[config.mk]
export PLATFORM = ihp-sg13g2
export DESIGN_NAME = fft_bfly_ctrl_flat
export DESIGN_NICKNAME = d
export VERILOG_FILES = /design/src/rtl/fft_bfly_ctrl_if.sv /design/src/rtl/fft_bfly_ctrl.sv /design/src/flat_wrapper.sv
export SDC_FILE = /design/constraint.sdc
export NUM_CORES = 1
export LEC_CHECK = 0
export ABC_AREA = 1
export BUFFER_PORTS_ARGS = -buffer_cell sg13g2_buf_2
export CAP_MARGIN = 20
export CORE_ASPECT_RATIO = 0.75
export CORE_MARGIN = 18
export CORE_UTILIZATION = 50
export CTS_CLUSTER_DIAMETER = 30
export DETAILED_ROUTE_END_ITERATION = 10
export HOLD_SLACK_MARGIN = 0.15
export PLACE_DENSITY = 0.84
export SLEW_MARGIN = 0
export SYNTH_ARGS = -nofsm -noshare
export SYNTH_HDL_FRONTEND = slang
export SYNTH_SLANG_ARGS = --single-unit
[constraint.sdc]
create_clock -name clk -period 1.2 [get_ports clk]
set_clock_uncertainty 0.1 [all_clocks]
set_input_delay 0.12 -clock clk [delete_from_list [all_inputs] [get_ports clk]]
set_output_delay 0.12 -clock clk [all_outputs]
set_load 0.01 [all_outputs]
[src/rtl/fft_bfly_ctrl_if.sv]
`default_nettype none
// ============================================================================
//  Module      : fft_bfly_ctrl_if
//  Description : Operand-in / result-out handshake bundle for fft_bfly_ctrl.
//                Signal suffixes give the direction as seen by the controller.
//  Revision    : 1.0  initial release
// ============================================================================
interface fft_bfly_ctrl_if;
   // operand side
   logic        in_valid_i;
   logic        in_ready_o;
   logic [15:0] a_re_i;
   logic [15:0] a_im_i;
   logic [15:0] b_re_i;
   logic [15:0] b_im_i;
   logic [15:0] w_re_i;
   logic [15:0] w_im_i;
   logic        abort_i;
   // result side
   logic        out_valid_o;
   logic        out_ready_i;
   logic [15:0] x_re_o;
   logic [15:0] x_im_o;
   logic [15:0] y_re_o;
   logic [15:0] y_im_o;
   logic        busy_o;

   // Producer/consumer of butterflies (stage address/memory logic)
   modport master (
      output in_valid_i, a_re_i, a_im_i, b_re_i, b_im_i, w_re_i, w_im_i,
             abort_i, out_ready_i,
      input  in_ready_o, out_valid_o, x_re_o, x_im_o, y_re_o, y_im_o, busy_o
   );

   // The butterfly controller itself
   modport slave (
      input  in_valid_i, a_re_i, a_im_i, b_re_i, b_im_i, w_re_i, w_im_i,
             abort_i, out_ready_i,
      output in_ready_o, out_valid_o, x_re_o, x_im_o, y_re_o, y_im_o, busy_o
   );
endinterface
`default_nettype wire

[src/rtl/fft_bfly_ctrl.sv]
`default_nettype none
// ============================================================================
//  Module      : fft_bfly_ctrl
//  Description : Sequences one shared combinational fft_alu through a complex
//                radix-2 DIT butterfly X = A + W*B, Y = A - W*B in 10 steps.
//  Revision    : 1.0  initial release
// ============================================================================
`ifndef ALUMODE_IDLE
`define ALUMODE_IDLE    5'd0
`define ALUMODE_ADD_B   5'd1
`define ALUMODE_SUB_B   5'd2
`define ALUMODE_MULT_B  5'd3
`define ALUMODE_A_ADD_C 5'd4
`endif

module fft_bfly_ctrl #(
   parameter int unsigned SCALE     = 1,  // 1: X/Y = res[16:1]; 0: X/Y = sat16(res)
   parameter int unsigned ROUND_MUL = 0   // 1: round products; 0: truncate
) (
   input  wire logic        clk,
   input  wire logic        rst,          // asynchronous, active-low
   fft_bfly_ctrl_if.slave   bus,
   output logic [15:0]      alu_op_a_o,
   output logic [15:0]      alu_op_b_o,
   output logic [15:0]      alu_op_c_o,
   output logic [4:0]       alu_mode_o,
   input  wire logic [31:0] alu_res_i
);

   typedef enum logic [1:0] {
      ST_IDLE = 2'd0,
      ST_RUN  = 2'd1,
      ST_DONE = 2'd2
   } state_t;

   localparam logic [3:0] LAST_STEP = 4'd9;

   state_t      state_q, state_d;
   logic [3:0]  step_q, step_d;

   logic [15:0] a_re_q, a_im_q, b_re_q, b_im_q, w_re_q, w_im_q;
   logic [15:0] t0_q, t1_q, t2_q, t3_q, tr_q, ti_q;
   logic [15:0] xr_q, yr_q, xi_q, yi_q;          // finished results, not yet presented
   logic [15:0] x_re_q, x_im_q, y_re_q, y_im_q;  // presented results
   logic        out_valid_q;

   logic [4:0]  mode_c;
   logic [15:0] op_a_c, op_b_c, op_c_c;
   logic        accept;

   logic signed [32:0] res_ext;
   logic signed [32:0] prod_shift;
   logic [15:0]        prod_sat;
   logic [15:0]        res_sat;
   logic [15:0]        res_fin;

   function automatic logic [15:0] sat16(input logic signed [32:0] v);
      logic [15:0] r;
      if (v > 33'sd32767)       r = 16'h7FFF;
      else if (v < -33'sd32768) r = 16'h8000;
      else                      r = v[15:0];
      return r;
   endfunction

   // Abort in IDLE blocks a simultaneous accept
   assign accept = (state_q == ST_IDLE) && bus.in_valid_i && !bus.abort_i;

   // One extra bit keeps the rounding add free of overflow
   assign res_ext    = $signed({alu_res_i[31], alu_res_i});
   assign prod_shift = (res_ext + ((ROUND_MUL != 0) ? 33'sd16384 : 33'sd0)) >>> 15;
   assign prod_sat   = sat16(prod_shift);
   assign res_sat    = sat16(res_ext);
   assign res_fin    = (SCALE != 0) ? alu_res_i[16:1] : res_sat;

   // State and step register
   always_ff @(posedge clk or negedge rst) begin
      if (!rst) begin
         state_q <= ST_IDLE;
         step_q  <= 4'd0;
      end else begin
         state_q <= state_d;
         step_q  <= step_d;
      end
   end

   // Next state and per-step ALU operand/mode decode
   always_comb begin
      state_d = state_q;
      step_d  = step_q;
      mode_c  = `ALUMODE_IDLE;
      op_a_c  = 16'h0000;
      op_b_c  = 16'h0000;
      op_c_c  = 16'h0000;
      case (state_q)
         ST_IDLE: begin
            if (accept) begin
               state_d = ST_RUN;
               step_d  = 4'd0;
            end
         end
         ST_RUN: begin
            case (step_q)
               4'd0: begin mode_c = `ALUMODE_MULT_B;  op_a_c = b_re_q; op_b_c = w_re_q; end
               4'd1: begin mode_c = `ALUMODE_MULT_B;  op_a_c = b_im_q; op_b_c = w_im_q; end
               4'd2: begin mode_c = `ALUMODE_MULT_B;  op_a_c = b_re_q; op_b_c = w_im_q; end
               4'd3: begin mode_c = `ALUMODE_MULT_B;  op_a_c = b_im_q; op_b_c = w_re_q; end
               4'd4: begin mode_c = `ALUMODE_SUB_B;   op_a_c = t0_q;   op_b_c = t1_q;   end
               4'd5: begin mode_c = `ALUMODE_ADD_B;   op_a_c = t2_q;   op_b_c = t3_q;   end
               4'd6: begin mode_c = `ALUMODE_ADD_B;   op_a_c = a_re_q; op_b_c = tr_q;   end
               4'd7: begin mode_c = `ALUMODE_SUB_B;   op_a_c = a_re_q; op_b_c = tr_q;   end
               4'd8: begin mode_c = `ALUMODE_A_ADD_C; op_a_c = a_im_q; op_c_c = ti_q;   end
               4'd9: begin mode_c = `ALUMODE_SUB_B;   op_a_c = a_im_q; op_b_c = ti_q;   end
               default: mode_c = `ALUMODE_IDLE;
            endcase
            if (bus.abort_i) begin
               state_d = ST_IDLE;
               step_d  = 4'd0;
            end else if (step_q == LAST_STEP) begin
               state_d = ST_DONE;
               step_d  = 4'd0;
            end else begin
               step_d = step_q + 4'd1;
            end
         end
         ST_DONE: begin
            if (bus.abort_i || (out_valid_q && bus.out_ready_i)) begin
               state_d = ST_IDLE;
            end
         end
         default: state_d = ST_IDLE;
      endcase
   end

   // Operand capture and per-step result capture from the ALU
   always_ff @(posedge clk or negedge rst) begin
      if (!rst) begin
         a_re_q <= 16'h0; a_im_q <= 16'h0;
         b_re_q <= 16'h0; b_im_q <= 16'h0;
         w_re_q <= 16'h0; w_im_q <= 16'h0;
         t0_q   <= 16'h0; t1_q   <= 16'h0;
         t2_q   <= 16'h0; t3_q   <= 16'h0;
         tr_q   <= 16'h0; ti_q   <= 16'h0;
         xr_q   <= 16'h0; yr_q   <= 16'h0;
         xi_q   <= 16'h0; yi_q   <= 16'h0;
      end else begin
         if (accept) begin
            a_re_q <= bus.a_re_i; a_im_q <= bus.a_im_i;
            b_re_q <= bus.b_re_i; b_im_q <= bus.b_im_i;
            w_re_q <= bus.w_re_i; w_im_q <= bus.w_im_i;
         end
         if ((state_q == ST_RUN) && !bus.abort_i) begin
            case (step_q)
               4'd0: t0_q <= prod_sat;
               4'd1: t1_q <= prod_sat;
               4'd2: t2_q <= prod_sat;
               4'd3: t3_q <= prod_sat;
               4'd4: tr_q <= res_sat;
               4'd5: ti_q <= res_sat;
               4'd6: xr_q <= res_fin;
               4'd7: yr_q <= res_fin;
               4'd8: xi_q <= res_fin;
               4'd9: yi_q <= res_fin;
               default: ;
            endcase
         end
      end
   end

   // Present results one cycle into DONE; hold them until accepted or aborted
   always_ff @(posedge clk or negedge rst) begin
      if (!rst) begin
         out_valid_q <= 1'b0;
         x_re_q      <= 16'h0;
         x_im_q      <= 16'h0;
         y_re_q      <= 16'h0;
         y_im_q      <= 16'h0;
      end else if ((state_q == ST_DONE) && !bus.abort_i) begin
         if (!out_valid_q) begin
            out_valid_q <= 1'b1;
            x_re_q      <= xr_q;
            x_im_q      <= xi_q;
            y_re_q      <= yr_q;
            y_im_q      <= yi_q;
         end else if (bus.out_ready_i) begin
            out_valid_q <= 1'b0;
         end
      end else begin
         out_valid_q <= 1'b0;
      end
   end

   assign bus.in_ready_o  = (state_q == ST_IDLE) && rst;
   assign bus.out_valid_o = out_valid_q;
   assign bus.busy_o      = (state_q != ST_IDLE);
   assign bus.x_re_o      = x_re_q;
   assign bus.x_im_o      = x_im_q;
   assign bus.y_re_o      = y_re_q;
   assign bus.y_im_o      = y_im_q;

   assign alu_mode_o = mode_c;
   assign alu_op_a_o = op_a_c;
   assign alu_op_b_o = op_b_c;
   assign alu_op_c_o = op_c_c;

endmodule
`default_nettype wire

[src/flat_wrapper.sv]
// flat-port wrapper written by rule: the top's interface ports become plain ports
module fft_bfly_ctrl_flat 
#(
   parameter int unsigned SCALE     = 1,                                            
   parameter int unsigned ROUND_MUL = 0                                    
)
  (clk, rst, alu_op_a_o, alu_op_b_o, alu_op_c_o, alu_mode_o, alu_res_i, bus_in_valid_i, bus_a_re_i, bus_a_im_i, bus_b_re_i, bus_b_im_i, bus_w_re_i, bus_w_im_i, bus_abort_i, bus_out_ready_i, bus_in_ready_o, bus_out_valid_o, bus_x_re_o, bus_x_im_o, bus_y_re_o, bus_y_im_o, bus_busy_o);
  fft_bfly_ctrl_if bus_i ();
  input  wire logic clk;
  input  wire logic rst;
  output logic [15:0] alu_op_a_o;
  output logic [15:0] alu_op_b_o;
  output logic [15:0] alu_op_c_o;
  output logic [4:0] alu_mode_o;
  input  wire logic [31:0] alu_res_i;
  input wire logic [$bits(bus_i.in_valid_i)-1:0] bus_in_valid_i;
  input wire logic [$bits(bus_i.a_re_i)-1:0] bus_a_re_i;
  input wire logic [$bits(bus_i.a_im_i)-1:0] bus_a_im_i;
  input wire logic [$bits(bus_i.b_re_i)-1:0] bus_b_re_i;
  input wire logic [$bits(bus_i.b_im_i)-1:0] bus_b_im_i;
  input wire logic [$bits(bus_i.w_re_i)-1:0] bus_w_re_i;
  input wire logic [$bits(bus_i.w_im_i)-1:0] bus_w_im_i;
  input wire logic [$bits(bus_i.abort_i)-1:0] bus_abort_i;
  input wire logic [$bits(bus_i.out_ready_i)-1:0] bus_out_ready_i;
  output wire logic [$bits(bus_i.in_ready_o)-1:0] bus_in_ready_o;
  output wire logic [$bits(bus_i.out_valid_o)-1:0] bus_out_valid_o;
  output wire logic [$bits(bus_i.x_re_o)-1:0] bus_x_re_o;
  output wire logic [$bits(bus_i.x_im_o)-1:0] bus_x_im_o;
  output wire logic [$bits(bus_i.y_re_o)-1:0] bus_y_re_o;
  output wire logic [$bits(bus_i.y_im_o)-1:0] bus_y_im_o;
  output wire logic [$bits(bus_i.busy_o)-1:0] bus_busy_o;
  assign bus_i.in_valid_i = bus_in_valid_i;
  assign bus_i.a_re_i = bus_a_re_i;
  assign bus_i.a_im_i = bus_a_im_i;
  assign bus_i.b_re_i = bus_b_re_i;
  assign bus_i.b_im_i = bus_b_im_i;
  assign bus_i.w_re_i = bus_w_re_i;
  assign bus_i.w_im_i = bus_w_im_i;
  assign bus_i.abort_i = bus_abort_i;
  assign bus_i.out_ready_i = bus_out_ready_i;
  assign bus_in_ready_o = bus_i.in_ready_o;
  assign bus_out_valid_o = bus_i.out_valid_o;
  assign bus_x_re_o = bus_i.x_re_o;
  assign bus_x_im_o = bus_i.x_im_o;
  assign bus_y_re_o = bus_i.y_re_o;
  assign bus_y_im_o = bus_i.y_im_o;
  assign bus_busy_o = bus_i.busy_o;
  fft_bfly_ctrl #(.SCALE(SCALE), .ROUND_MUL(ROUND_MUL)) u_core (.clk(clk), .rst(rst), .bus(bus_i), .alu_op_a_o(alu_op_a_o), .alu_op_b_o(alu_op_b_o), .alu_op_c_o(alu_op_c_o), .alu_mode_o(alu_mode_o), .alu_res_i(alu_res_i));
endmodule
==> run_results.csv, run 1 <==
group,metric,value,unit
grt,grt_pass1_wl,117000,um
pwr,seqPwrFrac,0.444,
critical_path,startpoint_type,"flop",
outcome,failed_checks,"max-fanout violations, negative setup slack",
sta,hold_viol_final,0,
critical_path,max_stage_delay,0.22,ns
sta,drv_fanout,1,
placement,portBuffers,250,
synth,postSynthCellCount,1359,
synth,syn_avg_cell_area,19.4,um^2
route,viasPerCell,6.99,
run,drv_cap,0,
floorplan,tap_cells,0,
pwr,p_total,0.0413,W
grt,grt_antenna_before_repair,0,
pwr,p_sw,0.00853,W
layout,nFillCells,1439,
critical_path,cp_max_fo,4,
synth,ys.flop_type,"dfrbpq_1",
floorplan,die_y,235,um
grt,grt_max_degree,17,
clock_network,clk_latency,0.40,ns
outcome,outcome,"finished, violations left",
route,drtIter0Drc,1436,
pwr,p_per_area,983,nW/um^2
clock_network,clkSlewWorstSetupHoldPaths,0.02,ns
route,wl_metal3,35500,um
layout,drive_gt1_frac,0.406,
route,vias,15133,
synth,synth_area_leader_cell,"dfrbpq_1",
clock_network,numCtsBuffers,90,
sta,fin_tns_setup,-50.74,ns
sta,fmax,552,MHz
grt,grt_usage,0.146,
clock_network,clockBufferDepth,3,
route,drc,0,
route,wl,91900,um
pwr,combPwrFrac,0.121,
sta,period_minus_slack,1.81,ns
placement,pre_cts_slack,-0.257,ns
floorplan,coreArea,52100,um^2
route,dr.pass1.iters,5,
sta,finalMaxSlewViolations,0,
pwr,power_leakage,1210,nW
floorplan,die_width,301,um
route,wl_per_cell,42.4,um
synth,syn_area,26400,um^2
sta,rsz0062_at_grt,"true",
critical_path,cp_common_cell,"buf_1",
worst_hold_path,min_path_type,"in2reg",
route,dr_wl_metal4,11900,um
critical_path,slowest_stage,"dfrbpq_2",
layout,n_antenna_cell,0,
pwr,pwr-share-clk,0.436,
pwr,ir_drop,17.0,mV
floorplan,rows,52,
layout,layout-area-overhead-vs-synth,58.9,%
critical_path,worstPathRequired,0.98,ns
sta,setup_violations,236,
synth,yosys_warnings,1,
sta,min_period_over_period,1.51,
sta,fin_hold_ws,0.179,ns
synth,synth-seq-cells,327,
sta,relSlewSlack,0.852,
route,antenna_left,0,
placement,place.gp.congestion,0.537,
layout,post-route-util,0.806,
floorplan,pin_count,253,
critical_path,critPathCaptureType,"primary output",
synth,yosys-top-cells-area,"dfrbpq_1 61%, mux2_1 12%, o21ai_1 4.2%",
critical_path,arrival,1.59,ns
pwr,intPower,0.0327,W
route,highest_layer,"Metal5",
floorplan,initial_utilization,0.507,
clock_network,root_buffer,"buf_8",
critical_path,crit_type,"reg2out",
pwr,sw_frac_of_total,0.207,
layout,nets,2241,
synth,yosysMostFrequentCell,"dfrbpq_1",
synth,synth-seq-area-share,0.606,
route,drt-metal2-wl,44000,um
critical_path,crit_chain,"nand2_2 -> nor2_2 -> buf_1 -> buf_1 -> a22oi_1 -> nand3_1 -> and2_1 -> buf_2",
grt,grt-ovfl-total,0,
sta,tightest_slew,0.371,ns
synth,synthDominantCellAreaShare,0.606,
grt,grt_pass1_vias,14150,
floorplan,dieArea,70900,um^2
clock_network,cts_tree,"built",
sta,setup_slack,-0.612,ns
synth,synth_common_cells,"327 x dfrbpq_1, 177 x mux2_1, 152 x nand2_1",
placement,hpwl,48700,um
clock_network,htreeDepth,4,
clock_network,cts.sinks,327,
synth,synth_cell_types,28,
-- stage by stage --
stage / area (um^2) / instances
after detailed placement: 31000 / 1805
after global placement: 31000 / 1805
after floorplan: 26500 / 1360
after global routing: 42000 / 2165
final: 42000 / 2165
after CTS: 40200 / 2130
-- sequential cells by signal, summed over array words and instances (netlist names) --
| name | cells |
|---|---|
| u_core.t1_q | 16 |
| u_core.yi_q | 16 |
| u_core.bus.out_valid_o | 1 |
| u_core.bus.x_im_o | 16 |
| u_core.a_im_q | 16 |
| u_core.t0_q | 16 |
| u_core.step_q | 4 |
| u_core.t2_q | 16 |
| u_core.w_re_q | 16 |
| u_core.ti_q | 16 |
| u_core.t3_q | 16 |
| u_core.state_q | 2 |
| u_core.bus.y_im_o | 16 |
| u_core.xi_q | 16 |
| u_core.bus.y_re_o | 16 |
| u_core.b_re_q | 16 |
| u_core.b_im_q | 16 |
| u_core.bus.x_re_o | 16 |
| u_core.w_im_q | 16 |
| u_core.tr_q | 16 |
| u_core.xr_q | 16 |
| u_core.a_re_q | 16 |
| u_core.yr_q | 16 |
-- kinds of logic after synthesis --
family	count (synthesis)	share of synthesized area
other	1	0.000275
AND/OR/NAND/NOR	430	0.133
buffers and inverters	190	0.0555
AO/OA/AOI/OAI	233	0.0830
XOR/XNOR	1	0.000549
flip-flops	327	0.606
multiplexers	177	0.122
-- final timing paths --
| check | start | to | slack, ns | cells past startpoint |
|---|---|---|---|---|
| setup / recovery | u_core.step_q[2] | alu_op_a_o[10] | -0.61 | 8 |
| hold / removal | bus_b_im_i[5] | u_core.b_im_q[5] | 0.18 | 3 |
| setup reg to reg | u_core.step_q[2] | u_core.ti_q[10] | -0.30 | 10 |
| hold reg to reg | u_core.yi_q[10] | u_core.yi_q[10] | 0.20 | 2 |
| max in group asynchronous | rst | u_core.a_re_q[10] | 0.21 | 5 |
| min in group asynchronous | rst | u_core.ti_q[11] | 0.35 | 3 |
-- per-layer routing --
metal,track usage,vias to the layer above
Metal5,0,-
Metal2,0.372,7376
Metal3,0.213,1315
Metal4,0.0187,62
Metal1,-,6380
-- worst max-delay path, delay by kind of cell (launching register included) --
family	cells	cell delay [ns]
simple gates	4	0.48
flops	1	0.22
buf+inv	3	0.38
compound gates	1	0.11
-- area by class of cell --
cell class | instances | area, um^2 | area share
flip-flops and latches | 327 | 16000 | 0.382
multi-input cells | 841 | 9990 | 0.238
repair buffers | 733 | 10200 | 0.243
clock inverters | 36 | 274 | 0.00652
inverters | 113 | 724 | 0.0172
clock buffers | 113 | 4780 | 0.114
tie cells | 2 | 14.5 | 0.000346
-- placed cells by master (no fill, tap or decap), types with 15 or more instances in the layout --
cell type and n:
dfrbpq_1 321, buf_2 310, nand2_1 87, dlygate4sd3_1 144
nand2_2 75, o21ai_1 123, nor3_1 18, a21oi_2 39
mux2_1 177, buf_1 125, nor2_2 63, a21oi_1 30
inv_4 17, buf_16 128, buf_4 21, buf_8 118
a22oi_1 38, nor2_1 38, nor2b_1 54, nor2b_2 26
nor3_2 40, inv_2 29, nand2b_1 15, inv_1 101
-- repair_timing --
item	CTS	global route
setup endpoints to repair	203	295
pin swaps	44	62
hold buffers	141	4
resized for setup	238	188
setup buffers	38	44
endpoints found under the hold margin	329	4
-- power groups by stage --
stage | Clock [W] | Combinational [W] | Sequential, W
global placement | 0 | 0.00334 | 0.0181
finish | 0.0180 | 0.00499 | 0.0183
floorplan | 0 | 0.00208 | 0.0179
detailed placement | 0 | 0.00345 | 0.0182
CTS | 0.0175 | 0.00416 | 0.0181
global route | 0.0184 | 0.00520 | 0.0184
Note: power is estimated with default switching activity, not from simulation.
==> inputs of run 2 (changes only) <==
--- a/config.mk
+++ b/config.mk
@@ -5,7 +5,6 @@
 export SDC_FILE = /design/constraint.sdc
 export NUM_CORES = 1
 export LEC_CHECK = 0
-export ABC_AREA = 1
 export BUFFER_PORTS_ARGS = -buffer_cell sg13g2_buf_2
 export CAP_MARGIN = 20
 export CORE_ASPECT_RATIO = 0.75
==> run 2 against run 1 <==
Net effect: cell count is 4.6% lower; sequential power about the same; combinational power increased by 12%; global-route usage rose by 0.92 points; largest cell class unchanged; flip-flop and latch count did not move; clock power grew 5%; core utilization is 3.7 points higher; register-to-register slack worse by 0.10 ns; the run still ends with max-fanout violations, negative setup slack unresolved; non-clock buffer count increased by 77; critical path depth rose by 3.
==> run_results.csv, run 2 <==
group,metric,value,unit
run,drv_cap,0,
critical_path,arrival,1.79,ns
route,dr.pass1.iters,5,
clock_network,clk_latency,0.41,ns
layout,nFillCells,1163,
route,vias,15877,
layout,n_antenna_cell,0,
pwr,power_leakage,1170,nW
grt,grt_pass1_vias,14209,
synth,synth_common_cells,"327 x dfrbpq_1, 288 x mux2_1, 99 x inv_1",
floorplan,die_y,236,um
placement,place.gp.congestion,0.565,
critical_path,worstPathRequired,0.98,ns
critical_path,startpoint_type,"flop",
clock_network,clockBufferDepth,3,
sta,relSlewSlack,0.849,
critical_path,cp_num_cells,11,
layout,final_cell_mix,"322 x dfrbpq_1, 303 x buf_2, 288 x mux2_1",
sta,fmax,498,MHz
pwr,pwr-share-clk,0.443,
route,viasPerCell,7.69,
route,drc,0,
critical_path,cp_common_cell,"buf_2",
grt,grt-ovfl-total,0,
route,wl,107000,um
layout,post-route-util,0.844,
critical_path,slowest_stage,"nor4_2",
route,antenna_left,0,
route,drtIter0Drc,2023,
placement,placed_area,31400,um^2
sta,finalMaxSlewViolations,0,
outcome,failed_checks,"max-fanout violations, negative setup slack",
pwr,p_per_area,967,nW/um^2
pwr,ir_drop,15.2,mV
clock_network,clkSlewWorstSetupHoldPaths,0.02,ns
synth,syn_avg_cell_area,22.4,um^2
critical_path,cp_max_fo,8,
clock_network,htreeDepth,4,
synth,ys.flop_type,"dfrbpq_1",
grt,grt_usage,0.155,
sta,hold_viol_final,0,
critical_path,crit_type,"reg2out",
synth,syn_area,26700,um^2
floorplan,dieArea,71500,um^2
sta,setup_violations,379,
pwr,combPwrFrac,0.131,
clock_network,cts.sinks,327,
floorplan,initial_utilization,0.510,
layout,nets,2142,
pwr,sw_frac_of_total,0.219,
floorplan,pin_count,253,
pwr,seqPwrFrac,0.426,
route,wl_per_cell,51.9,um
sta,period_minus_slack,2.01,ns
floorplan,die_width,303,um
sta,rsz0062_at_grt,"true",
critical_path,crit_family,"buffers and inverters",
pwr,intPower,0.0334,W
synth,synth-seq-cells,327,
sta,min_period_over_period,1.67,
sta,fin_tns_setup,-112.84,ns
pwr,p_sw,0.00937,W
worst_hold_path,min_path_type,"in2reg",
synth,synthDominantCellAreaShare,0.600,
placement,hpwl,48600,um
layout,layout-area-overhead-vs-synth,65.3,%
synth,synth-seq-area-share,0.600,
critical_path,max_stage_delay,0.27,ns
clock_network,cts_tree,"built",
synth,yosysMostFrequentCell,"dfrbpq_1",
synth,yosys_warnings,1,
floorplan,rows,52,
critical_path,crit_chain,"buf_1 -> nand2b_1 -> buf_8 -> buf_16 -> buf_2 -> buf_8 -> nor3_2 -> nor4_2 -> buf_2 -> a21oi_2 -> buf_2",
critical_path,r2r-end,"u_core.yr_q[0]",
sta,tightest_slew,0.378,ns
critical_path,reg2reg_from,"u_core.step_q[2]",
layout,fin_area,44200,um^2
synth,synth_area_leader_cell,"dfrbpq_1",
floorplan,tap_cells,0,
grt,grt_antenna_before_repair,0,
grt,grt_pass1_wl,125000,um
sta,drv_fanout,1,
layout,layout_commonest_cell,"dfrbpq_1",
grt,grt_max_degree,17,
critical_path,reg2reg_slack,-0.40,ns
synth,yosys-top-cells-area,"dfrbpq_1 60%, mux2_1 20%, a22oi_1 2.5%",
floorplan,coreArea,52400,um^2
sta,setup_slack,-0.810,ns
placement,portBuffers,250,
critical_path,critPathCapture,"alu_op_b_o[11]",
synth,postSynthCellCount,1194,
synth,synth_cell_types,34,
clock_network,numCtsBuffers,95,
critical_path,reg2regPathDepth,11,
placement,dp.cells,1645,
outcome,outcome,"finished, violations left",
layout,layout.cells.non_filler,2065,
clock_network,root_buffer,"buf_8",
critical_path,crit_path_start,"u_core.step_q[2]",
critical_path,cp_num_buf_inv,7,
critical_path,critPathCaptureType,"primary output",
layout,drive_gt1_frac,0.390,
## run 2: worst min-delay path: stages
cell	delay (ns)
dlygate4sd3_1	0.34
buf_2	0.07
mux2_1	0.08
## run 2: what timing repair did
action                                  in CTS  in global routing
setup buffers                               59                 85
resized for setup                          210                278
endpoints found under the setup margin     334                358
endpoints found under the hold margin      279                  3
hold buffers                               145                  3
pin swaps                                   71                 97
## run 2: worst min path at each step
stage | slack [ns] | from | depth (start not counted) | endpoint
6_report | 0.18 | bus_b_im_i[2] | 3 | u_core.b_im_q[2]
5_1_grt | 0.15 | bus_b_im_i[2] | 3 | u_core.b_im_q[2]
4_1_cts | 0.15 | rst | 3 | u_core.t3_q[7]
3_5_place_dp | 0.18 | u_core.tr_q[15] | 2 | u_core.tr_q[15]
3_3_place_gp | 0.18 | u_core.tr_q[15] | 2 | u_core.tr_q[15]
2_1_floorplan | 0.11 | bus_out_ready_i | 1 | u_core.bus.out_valid_o
## run 2: kinds of logic (layout without fill, tap and decap cells)
group                  Yosys count  after routing  share of synthesized area
other                            1              2                   0.000272
AO/OA/AOI/OAI                  162            162                     0.0633
AND/OR/NAND/NOR                223            223                     0.0794
buffers and inverters          192           1062                     0.0612
multiplexers                   288            288                      0.196
flip-flops                     327            327                      0.600
XOR/XNOR                         1              1                   0.000543
## run 2: per-stage QoR
stage	setup slack, ns	hold slack [ns]	power [W]
finish	-0.810	0.180	0.0427
global route	-0.882	0.151	0.0433
CTS	-0.546	0.150	0.0402
detailed placement	-0.358	0.178	0.0213
global placement	-0.323	0.175	0.0211
floorplan	-0.0160	0.108	0.0196
## run 2: layout make-up
type                            instances  area, um^2  area share
Clock buffer                          116        4960       0.112
Sequential cell                       327       16000       0.363
Tie cell                                2        14.5    0.000329
Multi-Input combinational cell        674        9930       0.225
Inverter                               99         544      0.0123
Timing Repair Buffer                  810       12400       0.281
Clock inverter                         37         270     0.00612
## run 2: power groups by stage
stage	registers [W]	clock network [W]	logic [W]
floorplan	0.0176	0	0.00197
global placement	0.0179	0	0.00320
detailed placement	0.0179	0	0.00333
CTS	0.0179	0.0182	0.00418
global route	0.0183	0.0192	0.00575
finish	0.0182	0.0189	0.00559
## run 2: per-layer routing
metal   up-vias  global-route usage  wire length (um)
Metal1     6186                   -                 -
Metal2     7797               0.401             49400
Metal3     1797               0.216             40500
Metal4       97              0.0297             16600
Metal5        -             0.00170               719
==> inputs of run 3 (changes only) <==
--- a/config.mk
+++ b/config.mk
@@ -14,6 +14,7 @@
 export DETAILED_ROUTE_END_ITERATION = 10
 export HOLD_SLACK_MARGIN = 0.15
 export PLACE_DENSITY = 0.84
+export SKIP_CTS_REPAIR_TIMING = 1
 export SLEW_MARGIN = 0
 export SYNTH_ARGS = -nofsm -noshare
 export SYNTH_HDL_FRONTEND = slang
==> run 3 against run 2 <==
Net effect: critical path depth fell by 3; worst hold slack improved by 0.0066 ns; sequential share of layout area rose by 2.7 points; sequential power barely moved; clock power fell by 3%; largest power group unchanged; highest routed layer unchanged; fmax rose by 6.6%; wire length fell by 21%; the run still ends with max-fanout violations, negative setup slack unresolved; flip-flop and latch count did not move; via count fell by 12%; largest cell class unchanged.
==> run_results.csv, run 3 (synthesized netlist as in run 2, its figures left out) <==
group,metric,value,unit
outcome,outcome,"finished, violations left",
outcome,failed_checks,"max-fanout violations, negative setup slack",
placement,hpwl,48600,um
pwr,p_sw,0.00818,W
grt,grt_antenna_before_repair,0,
route,wl_metal3,34500,um
floorplan,initial_utilization,0.510,
clock_network,cts.sinks,327,
floorplan,rows,52,
sta,tightest_slew,0.319,ns
sta,setup_slack,-0.686,ns
route,antenna_left,0,
sta,relSlewSlack,0.873,
route,viasPerCell,7.00,
route,drt-metal2-wl,42200,um
pwr,combPwrFrac,0.111,
placement,place.gp.congestion,0.565,
route,drc,0,
pwr,p_per_area,999,nW/um^2
floorplan,tap_cells,0,
pwr,power_leakage,1250,nW
route,wl_per_cell,42.6,um
placement,portBuffers,250,
critical_path,cp_max_fo,7,
pwr,p_total,0.0410,W
sta,fmax,530,MHz
sta,period_minus_slack,1.89,ns
grt,grt_usage,0.117,
sta,min_period_over_period,1.57,
route,wl,85100,um
floorplan,pin_count,253,
route,dr_wl_metal4,8310,um
sta,finalMaxSlewViolations,0,
pwr,seqPwrFrac,0.439,
clock_network,clockBufferDepth,3,
route,highest_layer,"Metal5",
grt,grt_pass1_wl,96600,um
layout,n_antenna_cell,0,
critical_path,arrival,1.67,ns
critical_path,critPathCaptureType,"primary output",
floorplan,die_y,236,um
grt,grt_pass1_vias,12351,
floorplan,die_width,303,um
layout,drive_gt1_frac,0.345,
route,vias,13981,
clock_network,cts_tree,"built",
critical_path,startpoint_type,"flop",
placement,placed_area,31400,um^2
pwr,ir_drop,20.0,mV
pwr,sw_frac_of_total,0.199,
route,drtIter0Drc,1366,
sta,hold_viol_final,0,
route,dr.pass1.iters,5,
worst_hold_path,min_path_type,"in2reg",
layout,final_cell_mix,"321 x dfrbpq_1, 309 x buf_2, 288 x mux2_1",
clock_network,clkSlewWorstSetupHoldPaths,0.02,ns
grt,grt-ovfl-total,0,
layout,post-route-util,0.784,
sta,drv_fanout,1,
sta,setup_violations,388,
sta,rsz0062_at_grt,"true",
grt,grt_max_degree,17,
clock_network,htreeDepth,4,
critical_path,crit_type,"reg2out",
pwr,intPower,0.0329,W
clock_network,root_buffer,"buf_8",
critical_path,worstPathRequired,0.98,ns
run,drv_cap,0,
layout,layout-area-overhead-vs-synth,53.7,%
layout,fin_area,41100,um^2
layout,nets,2075,
clock_network,numCtsBuffers,95,
floorplan,dieArea,71500,um^2
clock_network,clk_latency,0.40,ns
floorplan,coreArea,52400,um^2
pwr,pwr-share-clk,0.449,
layout,layout_commonest_cell,"dfrbpq_1",
run 3: changes by cell type in the layout (fill, tap and decap cells not counted), sizes merged:
cell and delta:
buf -62, dlygate4sd3 -5
run 3: critical path, cell delays in order (launching register included):
cell	delay (ns)
dfrbpq_2	0.22
buf_1	0.10
nand3b_1	0.13
buf_4	0.16
nor2_2	0.05
nor4_2	0.26
buf_2	0.16
a21oi_2	0.07
buf_2	0.11
run 3: stage by stage:
step | hold WS (ns) | TNS, ns | setup WS, ns | instances
after floorplan | 0.108 | -0.315 | -0.0160 | 1195
after global placement | 0.175 | -20.84 | -0.323 | 1642
after detailed placement | 0.178 | -29.61 | -0.358 | 1645
after CTS | -0.222 | -61.30 | -0.819 | 1798
after global routing | 0.142 | -99.12 | -0.725 | 1998
final | 0.186 | -86.18 | -0.686 | 1998
run 3: layer usage:
| layer | GRT usage | up-vias |
|---|---|---|
| Metal1 | - | 6036 |
| Metal3 | 0.191 | 1040 |
| Metal4 | 0.00263 | 34 |
| Metal5 | 0 | - |
| Metal2 | 0.285 | 6871 |
run 3: power groups by stage:
| stage | sequential (W) | combinational [W] | clock, W |
|---|---|---|---|
| after global routing | 0.0181 | 0.00479 | 0.0189 |
| after floorplan | 0.0176 | 0.00197 | 0 |
| after CTS | 0.0179 | 0.00342 | 0.0182 |
| after global placement | 0.0179 | 0.00320 | 0 |
| final | 0.0180 | 0.00457 | 0.0184 |
| after detailed placement | 0.0179 | 0.00333 | 0 |
run 3: cell type report:
type | count | area (um^2)
clock buffers | 116 | 4960
clock inverters | 37 | 270
fillers | 1548 | 11300
inverters | 99 | 543
multi-input cells | 674 | 9600
flip-flops and latches | 327 | 16000
tie cells | 2 | 14.5
repair buffers | 743 | 9650
run 3: final timing paths:
kind / startpoint / slack [ns] / cells after the start / end
min in group asynchronous: rst / 0.53 / 4 / u_core.bus.x_im_o[1]
worst max register to register: u_core.step_q[3] / -0.34 / 9 / u_core.t3_q[4]
worst min register to register: u_core.tr_q[15] / 0.20 / 2 / u_core.tr_q[15]
worst max-delay path: u_core.step_q[3] / -0.69 / 8 / alu_op_b_o[8]
worst min-delay path: bus_b_re_i[2] / 0.19 / 3 / u_core.b_re_q[2]
max in group asynchronous: rst / -0.09 / 6 / u_core.w_re_q[13]
